$ cat src/rtl/go_button_ctrl.sv
// Button launcher: synchronise, debounce and edge-detect a raw button, then issue
// one-cycle go pulses gated by the downstream done. Optional one-deep press queue: GO_CTRL_QUEUE_EN.
module go_button_ctrl #(
  parameter int DEBOUNCE_CYCLES = 16,
  parameter int DB_W            = 16,
  parameter int RUN_W           = 8
) (
  input  logic             clk,
  input  logic             rst,
  input  logic             btn,
  input  logic             done,
  output logic             go,
  output logic             busy,
  output logic             btn_clean,
  output logic             pending,
  output logic [RUN_W-1:0] runs
);

  typedef enum logic [1:0] {
    IDLE  = 2'd0,
    ISSUE = 2'd1,
    WAIT  = 2'd2
  } state_t;

  localparam logic [DB_W-1:0] DB_LAST = DB_W'(DEBOUNCE_CYCLES - 1);

  state_t           state_reg, state_next;
  logic             s1_reg, s2_reg;
  logic             clean_reg, prev_reg;
  logic [DB_W-1:0]  db_cnt_reg;
  logic [RUN_W-1:0] runs_reg;
  logic             press;
  logic             accept_done;
  logic             pending_int;

  assign press       = clean_reg & ~prev_reg;
  assign accept_done = (state_reg == WAIT) && done;

  // Clean level only flips after DEBOUNCE_CYCLES consecutive disagreeing samples.
  always_ff @(posedge clk) begin
    if (!rst) begin
      s1_reg     <= 1'b0;
      s2_reg     <= 1'b0;
      clean_reg  <= 1'b0;
      prev_reg   <= 1'b0;
      db_cnt_reg <= '0;
    end else begin
      s1_reg   <= btn;
      s2_reg   <= s1_reg;
      prev_reg <= clean_reg;
      if (s2_reg != clean_reg) begin
        if (db_cnt_reg == DB_LAST) begin
          clean_reg  <= s2_reg;
          db_cnt_reg <= '0;
        end else begin
          db_cnt_reg <= db_cnt_reg + DB_W'(1);
        end
      end else begin
        db_cnt_reg <= '0;
      end
    end
  end

  always_ff @(posedge clk) begin
    if (!rst) begin
      runs_reg <= '0;
    end else if (accept_done && (runs_reg != {RUN_W{1'b1}})) begin
      runs_reg <= runs_reg + RUN_W'(1);
    end
  end

`ifdef GO_CTRL_QUEUE_EN
  logic pending_reg;

  // A press taken together with done goes straight to ISSUE, so it never parks here.
  always_ff @(posedge clk) begin
    if (!rst) begin
      pending_reg <= 1'b0;
    end else if (accept_done) begin
      pending_reg <= 1'b0;
    end else if (press && (state_reg != IDLE)) begin
      pending_reg <= 1'b1;
    end
  end

  assign pending_int = pending_reg;
`else
  assign pending_int = 1'b0;
`endif

  always_ff @(posedge clk) begin
    if (!rst) begin
      state_reg <= IDLE;
    end else begin
      state_reg <= state_next;
    end
  end

  always_comb begin
    state_next = state_reg;
    case (state_reg)
      IDLE:  if (press) state_next = ISSUE;
      ISSUE: state_next = WAIT;
      WAIT: begin
        if (done) begin
`ifdef GO_CTRL_QUEUE_EN
          state_next = (pending_int || press) ? ISSUE : IDLE;
`else
          state_next = IDLE;
`endif
        end
      end
      default: state_next = IDLE;
    endcase
  end

  always_comb begin
    go   = 1'b0;
    busy = 1'b0;
    case (state_reg)
      ISSUE: begin
        go   = 1'b1;
        busy = 1'b1;
      end
      WAIT:    busy = 1'b1;
      default: ;
    endcase
  end

  assign btn_clean = clean_reg;
  assign pending   = pending_int;
  assign runs      = runs_reg;

endmodule

$ cat config.mk
export PLATFORM = ihp-sg13g2
export DESIGN_NAME = go_button_ctrl
export DESIGN_NICKNAME = d
export VERILOG_FILES = /design/src/rtl/go_button_ctrl.sv
export SDC_FILE = /design/constraint.sdc
export NUM_CORES = 1
export LEC_CHECK = 0
export BUFFER_PORTS_ARGS = -buffer_cell sg13g2_buf_2
export CAP_MARGIN = 30
export CORE_ASPECT_RATIO = 1.1
export CORE_MARGIN = 20
export CORE_UTILIZATION = 53
export CTS_BUF_LIST = sg13g2_buf_2 sg13g2_buf_4 sg13g2_buf_8
export CTS_CLUSTER_DIAMETER = 100
export CTS_CLUSTER_SIZE = 7
export DETAILED_ROUTE_END_ITERATION = 8
export PLACE_DENSITY = 0.75
export SETUP_SLACK_MARGIN = 0.02
export SLEW_MARGIN = 15
export SYNTH_ARGS = -nofsm -noshare
export SYNTH_HDL_FRONTEND = slang
export SYNTH_SLANG_ARGS = --single-unit
$ cat constraint.sdc
create_clock -name clk -period 1.2 [get_ports clk]
set_clock_uncertainty 0.2 [all_clocks]
set_input_delay 0.24 -clock clk [delete_from_list [all_inputs] [get_ports clk]]
set_output_delay 0.24 -clock clk [all_outputs]
set_load 0.02 [all_outputs]
After elaboration in Yosys (flattened, before gate mapping)
Index checks and enable logic that the tools add are counted.
{ "totals": {"out_inout_bits": 12, "input_bits": 4, "reg_bits": 30} }
{ "classes": {"muxes": 5, "add_sub_neg": 2, "bitwise_logic": 4, "n_reduce_logical": 7, "n_eq_ne": 7} }
{ "ops": {"columns": ["cell", "n"], "rows": [
  ["$add 16x1->16 const B", 1],
  ["$eq 16x4->1 const B", 1],
  ["$add 8x1->8 const B", 1],
  ["$ne 8x8->1 const B", 1],
  ["$pmux 2 s3", 1],
  ["$mux 2", 2],
  ["$ne 2x2->1 const B", 2],
  ["$reduce_and 2->1", 2],
  ["$not 1->1", 3],
  ["$reduce_or 3->1", 1],
  ["$eq 2x1->1 const B", 1],
  ["$eq 2x2->1 const B", 1],
  ["$logic_and 1x1->1", 2],
  ["$logic_not 2->1", 1],
  ["$mux 1", 2],
  ["$reduce_or 2->1", 1],
  ["$and 1x1->1", 1],
  ["$ne 1x1->1", 1]
]} }

Logic depth before layout (Yosys ltp)
Gate-level depths: netlist (run 1).
{ "logic_depth": {"ltp_word": 4, "mapped_depth": 5, "mapped_depth_nobuf": 4} }

Worst setup path before layout (run 1)
OpenSTA, ideal clock, no wires.
{ "synth_path": {"path_kind": "reg-to-reg", "startpoint": "register runs_reg[1], in the netlist runs[1]", "endpoint": "register runs_reg[6], in the netlist runs[6]", "path_slack_ns": 0.032, "path_stages_with_launch": 5, "arrival_time_ns": 0.845, "period_less_slack_ns": 1.168, "path_buffers": 0, "path_cell_list": "dfrbpq_1 nand4_1 nor4_1 xnor2_1 nor2_1"} }
{ "synth_via": {"elab_chain_len": 2} }
{ "synth_rtl": {"columns": ["item", "line", "rtl"], "rows": [
  ["start, declared", "31", "logic [RUN_W-1:0] runs_reg;"],
  ["start signal, assigned", "68", "runs_reg <= runs_reg + RUN_W'(1);"],
  ["branches (longest 2 deep; another with $add 8x1->8)", null, null]
]} }
Parallel ways; which one is timed is not known.
A chain may end at the register's enable or synchronous reset.

Worst setup path in the final report (run 1)
{ "layout_path": {"startpoint": "register db_cnt_reg[14]", "endpoint": "register clean_reg, in the netlist btn_clean"} }
{ "layout_via": {"elab_chain_len": 2} }
{ "layout_rtl": {"columns": ["item", "line", "rtl"], "rows": [
  ["start, declared", "30", "logic [DB_W-1:0] db_cnt_reg;"],
  ["start signal, assigned", "56", "db_cnt_reg <= db_cnt_reg + DB_W'(1);"],
  ["$eq 16x4->1", "52", "if (db_cnt_reg == DB_LAST) begin"],
  ["$reduce_and 2->1 (no source line)", null, null],
  ["end signal, assigned", "53", "clean_reg <= s2_reg;"],
  ["end, declared", "29", "logic clean_reg, prev_reg;"]
]} }
No other way between the ends.

==> metrics.txt, run 1 <==
cts bufs inserted=9; Final Hold Viols=0; row count=18; ranking of synthesized cells by area=dfrbpq_1 (56%), xnor2_1 (7.7%), nor2_1 (6.9%), nor4_1 (4.1%), and2_1 (3.1%); CP Data Required Time=1.11 ns; ANT cells=0; max-slew violation count=0; Final min period=1.21 ns; I/O pin total=16; Via density=5.21; final period utilization=101%; PortBufs=14; DR iter-0 viols=54; max-capacitance violation count=0; sequential share of the synthesized area=55.7%; largest area contributor in the netlist=dfrbpq_1; tap cells=0; Die Height=114 um; Hold Path Class=input port to flip-flop; later-pin clock latency in the skew report=0.23 ns; TritonCTS clock tree=done; Worst R2R Start=db_cnt_reg[14]; TritonRoute pass-1 iters=4; final setup margin=-0.00629 ns; share of post-route cells with drive strength above 1=29.4%; dominant cell by count in the synthesized netlist=dfrbpq_1; CP Capture Type=flip-flop; Cells after Synth=145; fin nets=242; WS Path Type=flip-flop to flip-flop; final WL=4650 um; Hold WS=0.0435 ns; commonest cells in the netlist=dfrbpq_1 (30), nor2_1 (25), xnor2_1 (14); violated checks=negative setup slack; Synth cell types=24; initial antenna violation count=0; clk sinks=30; pwr dens=487 nW/um2; Post-Synthesis Cell Area=2640 um2; Routed WL per cell=19.5 um; Total GRT Usage=5.66%; clk root buf=buf_2; critical path arrival=1.12 ns; # H-tree levels=3; Clock Path Buffers=2; largest net degree at the start of global routing=9; Worst slew margin=93.2%; first-pass GRT wire length=7380 um; Core Region=4540 um2; unrepaired setup endpoints after global routing=yes; Worst VDD drop=4740 uV; design area=3620 um2; Final GP Congestion=0.513; Leakage=83.7 nW; Worst Reg-to-Reg Cells=5; pins over their fanout limit=0; Cell Area, Placed=3130 um2; run status=finished with violations; full die area=12200 um2; Worst setup SP type=flip-flop; max reg flops=16; HPWL Detailed=3320 um; Synth top area share=55.7%; Routed Antenna Nets=0; DR vias=1239; die width=107 um; initial core utilization=58.1%; synthesized flop and latch total=30; Overflow after GRT=0; final-report setup violation count=1; Crit Reg-Reg Endpoint=btn_clean; hold path endpoint=state_reg[1]; Top FF cell, synth=dfrbpq_1; Max Freq=829 MHz; vias in the first global route=1248; Least-Margin Pin Slew=0.170 ns; Yosys warnings=1; area grow syn2layout=37.2%; average size of a mapped cell=18.2 um2; clk slew on worst S/H paths=0.05 ns; DRC Markers=0; Reg2Reg Setup Slack=-0.006 ns; hold_sp=done; critical path peak fanout=2; hold path cells=4
## metal layers
metal   routed length [um]  global-route usage, %  vias to the layer above
Metal5                   0                      0                        -
Metal4                 147                 0.0403                        0
Metal3                1680                   7.41                       39
Metal2                2820                   16.3                      535
Metal1                   -                      -                      665
## power breakdown
part | switching, mW | internal [mW] | total [mW]
Combinational | 0.0250 | 0.0142 | 0.0393
Clock | 0.216 | 0.152 | 0.368
Sequential | 0.00117 | 1.35 | 1.35
## kinds of logic after synthesis
family / after synthesis / share of synthesized area [%]
simple gates: 76 / 25.9
buf+inv: 11 / 3.37
xor+xnor: 19 / 10.5
compound gates: 3 / 1.24
flops: 30 / 55.7
mux: 4 / 2.75
other cells: 2 / 0.551
## through the flow
step                      instances  total power, mW  setup WS [ns]  setup TNS [ns]  utilization, %
after floorplan                 174             1.39         0.0317               0               -
after global placement          212             1.40         0.0261               0            69.0
after detailed placement        212             1.40        -0.0403          -0.168            69.0
after CTS                       235             1.77         0.0177               0            75.7
after global routing            238             1.82        -0.0718          -0.279            79.7
final                           238             1.76       -0.00629        -0.00629            79.7
## worst max path at each step
stage,from,endpoint,slack (ns),cells past startpoint
global route,state_reg[1],busy,-0.07,3
floorplan,runs[1],runs[6],0.03,4
CTS,state_reg[0],busy,0.02,3
global placement,db_cnt_reg[13],db_cnt_reg[14],0.03,6
finish,db_cnt_reg[14],btn_clean,-0.006,5
detailed placement,db_cnt_reg[3],db_cnt_reg[14],-0.04,5
## what timing repair did
item	4_1_cts	5_1_grt
hold buffers	3	0
setup buffers	9	5
gates resized for setup	13	35
pin swaps	1	15
setup endpoints to repair	16	20
hold endpoints to repair	3	0
## critical path: stages (launching register included)
cell and delay (ns):
dfrbpq_1 0.19, nor4_2 0.19, nand4_1 0.17, buf_2 0.12, mux2_1 0.13, and2_1 0.08
## placed cells by master (no fill, tap or decap), types with 2 or more instances in the layout
master         instances
nor3_2                 3
nand3_1                5
a21oi_2                2
tiehi                 30
nor3_1                 3
dfrbpq_2              11
buf_2                 33
and4_1                 3
xnor2_1               14
nor2b_2                2
nor4_2                10
buf_1                 26
buf_4                  2
dlygate4sd3_1          3
dfrbpq_1              19
xor2_1                 5
mux2_1                 4
nand2_1                6
inv_1                  8
nor2_1                22
nand4_1                6
nor2_2                 3
and2_1                 9
buf_8                  3
## layout make-up
class | instances | area [um2]
tie | 31 | 225
sequential | 30 | 1490
clock buffer | 9 | 81.6
multi-input combinational | 102 | 1220
inverter | 6 | 32.7
timing repair buffer | 58 | 555
fill | 162 | 922
clock inverter | 2 | 10.9
(Power assumes the default switching activity.)
==> run 2, diff against run 1 <==
--- a/config.mk
+++ b/config.mk
@@ -9,12 +9,13 @@
 export CAP_MARGIN = 30
 export CORE_ASPECT_RATIO = 1.1
 export CORE_MARGIN = 20
-export CORE_UTILIZATION = 53
+export CORE_UTILIZATION = 45
 export CTS_BUF_LIST = sg13g2_buf_2 sg13g2_buf_4 sg13g2_buf_8
 export CTS_CLUSTER_DIAMETER = 100
 export CTS_CLUSTER_SIZE = 7
 export DETAILED_ROUTE_END_ITERATION = 8
-export PLACE_DENSITY = 0.75
+export HOLD_SLACK_MARGIN = 0.08
+export PLACE_DENSITY = 0.65
 export SETUP_SLACK_MARGIN = 0.02
 export SLEW_MARGIN = 15
 export SYNTH_ARGS = -nofsm -noshare
==> run 2 against run 1 <==
The flow still finishes with violations (negative setup slack). Register-to-register slack about the same. Sequential cell count unchanged. Critical path type is now flip-flop to output port. Highest routed layer unchanged. Count of clock-buffer cells in the layout unchanged. Worst setup slack got worse by 0.013 ns. Global-route usage decreased by 0.65 points.
==> metrics.txt, run 2 (synthesis gave the netlist of run 1 again) <==
run status=finished with violations; violated checks=negative setup slack; TritonRoute pass-1 iters=4 (unchanged); pins over their fanout limit=0 (unchanged); DR vias=1185 (-4.4%); Worst VDD drop=4600 uV (-3.0%); CP Capture Type=output port; vias in the first global route=1210 (-3.0%); max-capacitance violation count=0 (unchanged); Setup TNS Final=-0.0344 ns (-0.0281 ns); share of post-route cells with drive strength above 1=27.8% (-1.6 points); pwr dens=510 nW/um2 (+4.8%); Least-Margin Pin Slew=0.196 ns (+0.0260 ns); clk sinks=30 (unchanged); fin nets=245 (+1.2%); full die area=13600 um2 (+11%); I/O pin total=16 (unchanged); Total GRT Usage=5.01% (-0.65 points); Internal Power=1.66 mW (+9.0%); Final GP Congestion=0.505 (-1.6%); cts bufs inserted=9 (unchanged); Switch Pwr=0.258 mW (+6.5%); initial core utilization=48.1% (-10 points); Final Hold Viols=0 (unchanged); Gate power share=2.4% (+0.2 points); Via density=4.92 (-5.5%); clk root buf=buf_4; Leakage=127 nW (+52%); final-report setup violation count=3 (+2); part of the power in the clock network=26.7% (+5.8 points); die width=113 um (+5.3%); Final min period=1.22 ns (+0.0133 ns); Core Region=5480 um2 (+21%); CP Data Required Time=0.76 ns (-0.35 ns); critical path arrival=0.78 ns (-0.34 ns); Hold Path Class=flip-flop to flip-flop; register share of total power=71.0% (-5.9 points); Routed Antenna Nets=0 (unchanged); clk slew on worst S/H paths=0.04 ns (about the same); final setup margin=-0.0196 ns (-0.0133 ns); max reg flops=16 (unchanged); WS Path Type=flip-flop to output port; Worst setup SP type=flip-flop; final WL=4470 um (-3.8%); final period utilization=102% (+1.1 points); largest net degree at the start of global routing=9 (unchanged); Max Freq=820 MHz (-1.1%); PortBufs=14 (unchanged); Worst slew margin=92.2% (-1.0 points); critical path peak fanout=3 (+1); later-pin clock latency in the skew report=0.22 ns (about the same); # H-tree levels=3 (unchanged); Routed WL per cell=18.5 um (-5.0%); first-pass GRT wire length=7210 um (-2.3%); DR iter-0 viols=29 (-46%); Overflow after GRT=0 (unchanged); area grow syn2layout=42.3%; most frequent cells in the layout=buf_1 (31), tiehi (30), dfrbpq_1 (24), buf_2 (17), xnor2_1 (14); switch share=13.5% (-0.28 points); tap cells=0 (unchanged); row count=20 (+2); Filler cells=273 (+69%); max-slew violation count=0 (unchanged); Clock Path Buffers=2 (unchanged); ANT cells=0 (unchanged); initial antenna violation count=0 (unchanged); total power draw=1.91 mW (+8.7%); Die Height=120 um (+5.5%); most common cell after layout, fill and taps aside=buf_1; TritonCTS clock tree=done; unrepaired setup endpoints after global routing=yes; HPWL Detailed=3240 um (-2.5%); DRC Markers=0 (unchanged)
## run 2: cell types whose count changed in the layout (fill, tap and decap cells not counted), moves of 4 or more
cell      change
buf_2        -16
nor2_1        -9
nor2_2        +9
buf_4         +8
buf_1         +5
dfrbpq_1      +5
dfrbpq_2      -5
buf_8         +4
## run 2: path summary, 6_finish.rpt
path                                      from      endpoint  slack, ns  cells past startpoint
worst min register to register        prev_reg  state_reg[0]        0.1                      2
worst min-delay path                  prev_reg  state_reg[0]        0.1                      2
worst max register to register  db_cnt_reg[13]     btn_clean      -0.01                      5
worst max-delay path              state_reg[0]          busy      -0.02                      4
## run 2: layer usage
metal	wire (um)	up-vias	global-route usage (%)	share of wire (%)
Metal5	0	-	0	0
Metal4	61	0	0	1.4
Metal3	1690	9	6.89	38
Metal2	2710	498	14.1	61
Metal1	-	678	-	-
## run 2: through the flow
step                area [um2]  std cells  setup slack (ns)  hold WS (ns)  util [%]
floorplan                 2850        174            0.0317        0.0490         -
global placement          3170        216           -0.0253        0.0532      57.8
detailed placement        3170        216           -0.0514        0.0545      57.8
CTS                       3560        237           -0.0267         0.102      65.0
global route              3750        241           -0.0764         0.119      68.4
finish                    3750        241           -0.0196        0.0967      68.4
## run 2: power by group through the flow
stage,Clock [mW],Combinational [mW],Sequential (mW)
after global routing,0.577,0.0514,1.36
after CTS,0.526,0.0395,1.36
after global placement,0,0.0282,1.37
after detailed placement,0,0.0289,1.37
final,0.510,0.0456,1.36
after floorplan,0,0.0222,1.37
## run 2: final cells by class
class                      count  area [um2]  area share, %
clock inverter                 2        10.9          0.290
multi-input combinational    102        1230           32.8
timing repair buffer          61         640           17.1
tie                           31         225           6.00
clock buffer                   9         131           3.48
inverter                       6        32.7          0.871
sequential                    30        1480           39.5
## run 2: repair_timing
action	4_1_cts	5_1_grt
endpoints found under the hold margin	5	0
resized for setup	21	25
setup buffers	5	4
hold buffers	5	0
endpoints found under the setup margin	15	21
pin swaps	8	15
## run 2: critical path: stages (launching register included)
cell and delay [ns]:
dfrbpq_1 0.18, buf_2 0.08, nor2b_2 0.12, or2_1 0.10, buf_8 0.08
==> run 3, diff against run 2 <==
--- a/config.mk
+++ b/config.mk
@@ -7,15 +7,18 @@
 export LEC_CHECK = 0
 export BUFFER_PORTS_ARGS = -buffer_cell sg13g2_buf_2
 export CAP_MARGIN = 30
+export CELL_PAD_IN_SITES_DETAIL_PLACEMENT = 0
+export CELL_PAD_IN_SITES_GLOBAL_PLACEMENT = 1
 export CORE_ASPECT_RATIO = 1.1
 export CORE_MARGIN = 20
-export CORE_UTILIZATION = 45
+export CORE_UTILIZATION = 44
 export CTS_BUF_LIST = sg13g2_buf_2 sg13g2_buf_4 sg13g2_buf_8
 export CTS_CLUSTER_DIAMETER = 100
 export CTS_CLUSTER_SIZE = 7
 export DETAILED_ROUTE_END_ITERATION = 8
 export HOLD_SLACK_MARGIN = 0.08
-export PLACE_DENSITY = 0.65
+export PLACE_DENSITY = 0.76
+export REMOVE_ABC_BUFFERS = 1
 export SETUP_SLACK_MARGIN = 0.02
 export SLEW_MARGIN = 15
 export SYNTH_ARGS = -nofsm -noshare
==> constraint.sdc (replaced) <==
create_clock -name clk -period 1.1 [get_ports clk]
set_clock_uncertainty 0.2 [all_clocks]
set_input_delay 0.22 -clock clk [delete_from_list [all_inputs] [get_ports clk]]
set_output_delay 0.22 -clock clk [all_outputs]
set_load 0.02 [all_outputs]
==> run 3 against run 2 <==
The run still ends with negative setup slack unresolved. Final area grew 7.1%. Global-route usage shrank 0.079 points. Combinational power grew 2%. Via count grew 8.2%. First-iteration DRC count is the same. Worst setup slack lost 0.12 ns. Clock power grew 9.8%. Critical path depth grew 1. Hold slack lost 0.013 ns. Register-to-register slack lost 0.13 ns. Cell count grew 9.1%. Critical endpoint is now btn_clean.
==> metrics.txt, run 3 (synthesis gave the netlist of run 1 again) <==
Hold Path Class=input port to flip-flop; CP Data Required Time=1.00 ns (+0.24 ns); Total GRT Usage=4.93% (-0.079 points); crit path launch=db_cnt_reg[3]; final period utilization=113%; Final GP Congestion=0.476 (-5.6%); CP top delay family=simple AND/OR/NAND/NOR gates; Core Region=5550 um2 (+1.3%); Worst path slowest cell=and4_1; Die Height=121 um (+0.76%); Metal2 WL=2820 um (+3.8%); Worst Reg-to-Reg Cells=5 (unchanged); final setup margin=-0.140 ns (-0.121 ns); Worst slew margin=93.7% (+1.5 points); die width=114 um (+0.73%); pwr dens=520 nW/um2 (+1.9%); slowest stage delay, CP=0.20 ns (+0.02 ns); Leakage=121 nW (-5.0%); Overflow after GRT=0 (unchanged); total power draw=2.09 mW (+9.1%); placed insts=225 (+4.2%); TritonRoute pass-1 iters=4 (unchanged); DRC Markers=0 (unchanged); later-pin clock latency in the skew report=0.22 ns (about the same); DR WL Metal3=1950 um (+15%); post-layout util=72.3% (+3.9 points); Crit Reg-Reg Endpoint=btn_clean; # H-tree levels=3 (unchanged); CP cell instances=and4_1, nand4_1, buf_2, mux2_1, and2_1; WS Path Type=flip-flop to flip-flop; critical path peak fanout=3 (unchanged); ANT cells=0 (unchanged); crit path capture=btn_clean; max-slew violation count=0 (unchanged); unrepaired setup endpoints after global routing=yes; critical path arrival=1.15 ns (+0.37 ns); CP Capture Type=flip-flop; PortBufs=14 (unchanged); most common cell after layout, fill and taps aside=buf_1; max-capacitance violation count=0 (unchanged); Crit path buffers/inverters=1 (-1); Via density=4.87 (-0.86%); DR iter-0 viols=29 (unchanged); Levels on crit path=5 (+1); most frequent cells in the layout=buf_1 (39), tiehi (30), buf_2 (26), dfrbpq_1 (23), nor2_1 (16); Metal4 wire len=47 um (-23%); Worst R2R Start=db_cnt_reg[3]; area grow syn2layout=52.3%; Clock Path Buffers=2 (unchanged); Routed WL per cell=18.3 um (-1.3%); clk slew on worst S/H paths=0.04 ns (about the same); Routed Antenna Nets=0 (unchanged); violated checks=negative setup slack; Metal3 Use GR=7.59% (+0.70 points); DR vias=1282 (+8.2%); Worst VDD drop=3680 uV (-20%); gr busiest metal=Metal2; final-report setup violation count=23 (+20); I/O pin total=16 (unchanged); initial core utilization=47.5% (-0.63 points); largest net degree at the start of global routing=9 (unchanged); first-pass GRT wire length=7310 um (+1.4%); GR Util Metal2=12.8% (-1.3 points); fin nets=267 (+9.0%); HPWL Detailed=3160 um (-2.4%); clk root buf=buf_4; pins over their fanout limit=0 (unchanged); tap cells=0 (unchanged); Reg2Reg Setup Slack=-0.14 ns (-0.13 ns); Final min period=1.24 ns; final non-filler cell total=263 (+9.1%); clk sinks=30 (unchanged); run status=finished with violations; initial antenna violation count=0 (unchanged); Filler cells=258 (-5.5%); Least-Margin Pin Slew=0.159 ns (-0.0365 ns); Max Freq=806 MHz; Final Hold Viols=0 (unchanged); max reg flops=16 (unchanged); TritonCTS clock tree=done; row count=20 (unchanged); full die area=13800 um2 (+1.5%); Metal4 GRT Util=0% (unchanged); dpl ws=-0.147 ns (-0.0952 ns); share of post-route cells with drive strength above 1=32.3% (+4.5 points); vias in the first global route=1318 (+8.9%); Worst setup SP type=flip-flop; final WL=4810 um (+7.7%); cts bufs inserted=9 (unchanged)
==> run 3: tightest hold or removal path, cell delays in order <==
cell and delay [ns]:
buf_2 0.09, buf_1 0.09, and2_1 0.07
==> run 3: worst min-delay path by stage <==
stage | start | end | slack [ns] | depth (start not counted)
6_report | rst | s2_reg | 0.08 | 3
5_1_grt | rst | s1_reg | 0.09 | 3
4_1_cts | rst | s2_reg | 0.08 | 3
3_5_place_dp | s1_reg | s2_reg | 0.06 | 1
3_3_place_gp | s1_reg | s2_reg | 0.05 | 1
2_1_floorplan | s1_reg | s2_reg | 0.05 | 1
==> run 3: through the flow <==
step           hold slack (ns)  setup TNS, ns  cell area [um2]
6_report                0.0834          -1.74             4020
5_1_grt                 0.0884          -2.88             4020
4_1_cts                 0.0816          -1.32             3650
3_5_place_dp            0.0550          -2.31             3250
3_3_place_gp            0.0523          -1.18             3250
2_1_floorplan           0.0486          -1.15             2790
==> run 3: cell type report <==
| class | instances | area, um2 | share of cell area (%) |
|---|---|---|---|
| clock buffers | 9 | 131 | 3.25 |
| clock inverters | 2 | 10.9 | 0.271 |
| repair buffers | 83 | 887 | 22.1 |
| tie cells | 31 | 225 | 5.60 |
| flip-flops and latches | 30 | 1480 | 36.9 |
| inverters | 6 | 32.7 | 0.813 |
| multi-input cells | 102 | 1250 | 31.0 |
==> run 3: what timing repair did <==
action | in CTS | in global routing
endpoints found under the hold margin | 5 | 0
cloned | 0 | 0
setup endpoints to repair | 25 | 28
gates resized for setup | 22 | 42
setup buffers | 8 | 15
hold buffers | 4 | 0
pin swaps | 9 | 26
==> run 3: power breakdown <==
group	switching (mW)	internal (mW)
combinational	0.0279	0.0187
sequential	0.00120	1.48
clock	0.256	0.304
==> run 3: per-layer routing <==
metal	part of all wire [%]	up-vias
Metal5	0	-
Metal4	0.98	0
Metal2	59	554
Metal1	-	716
Metal3	40	12
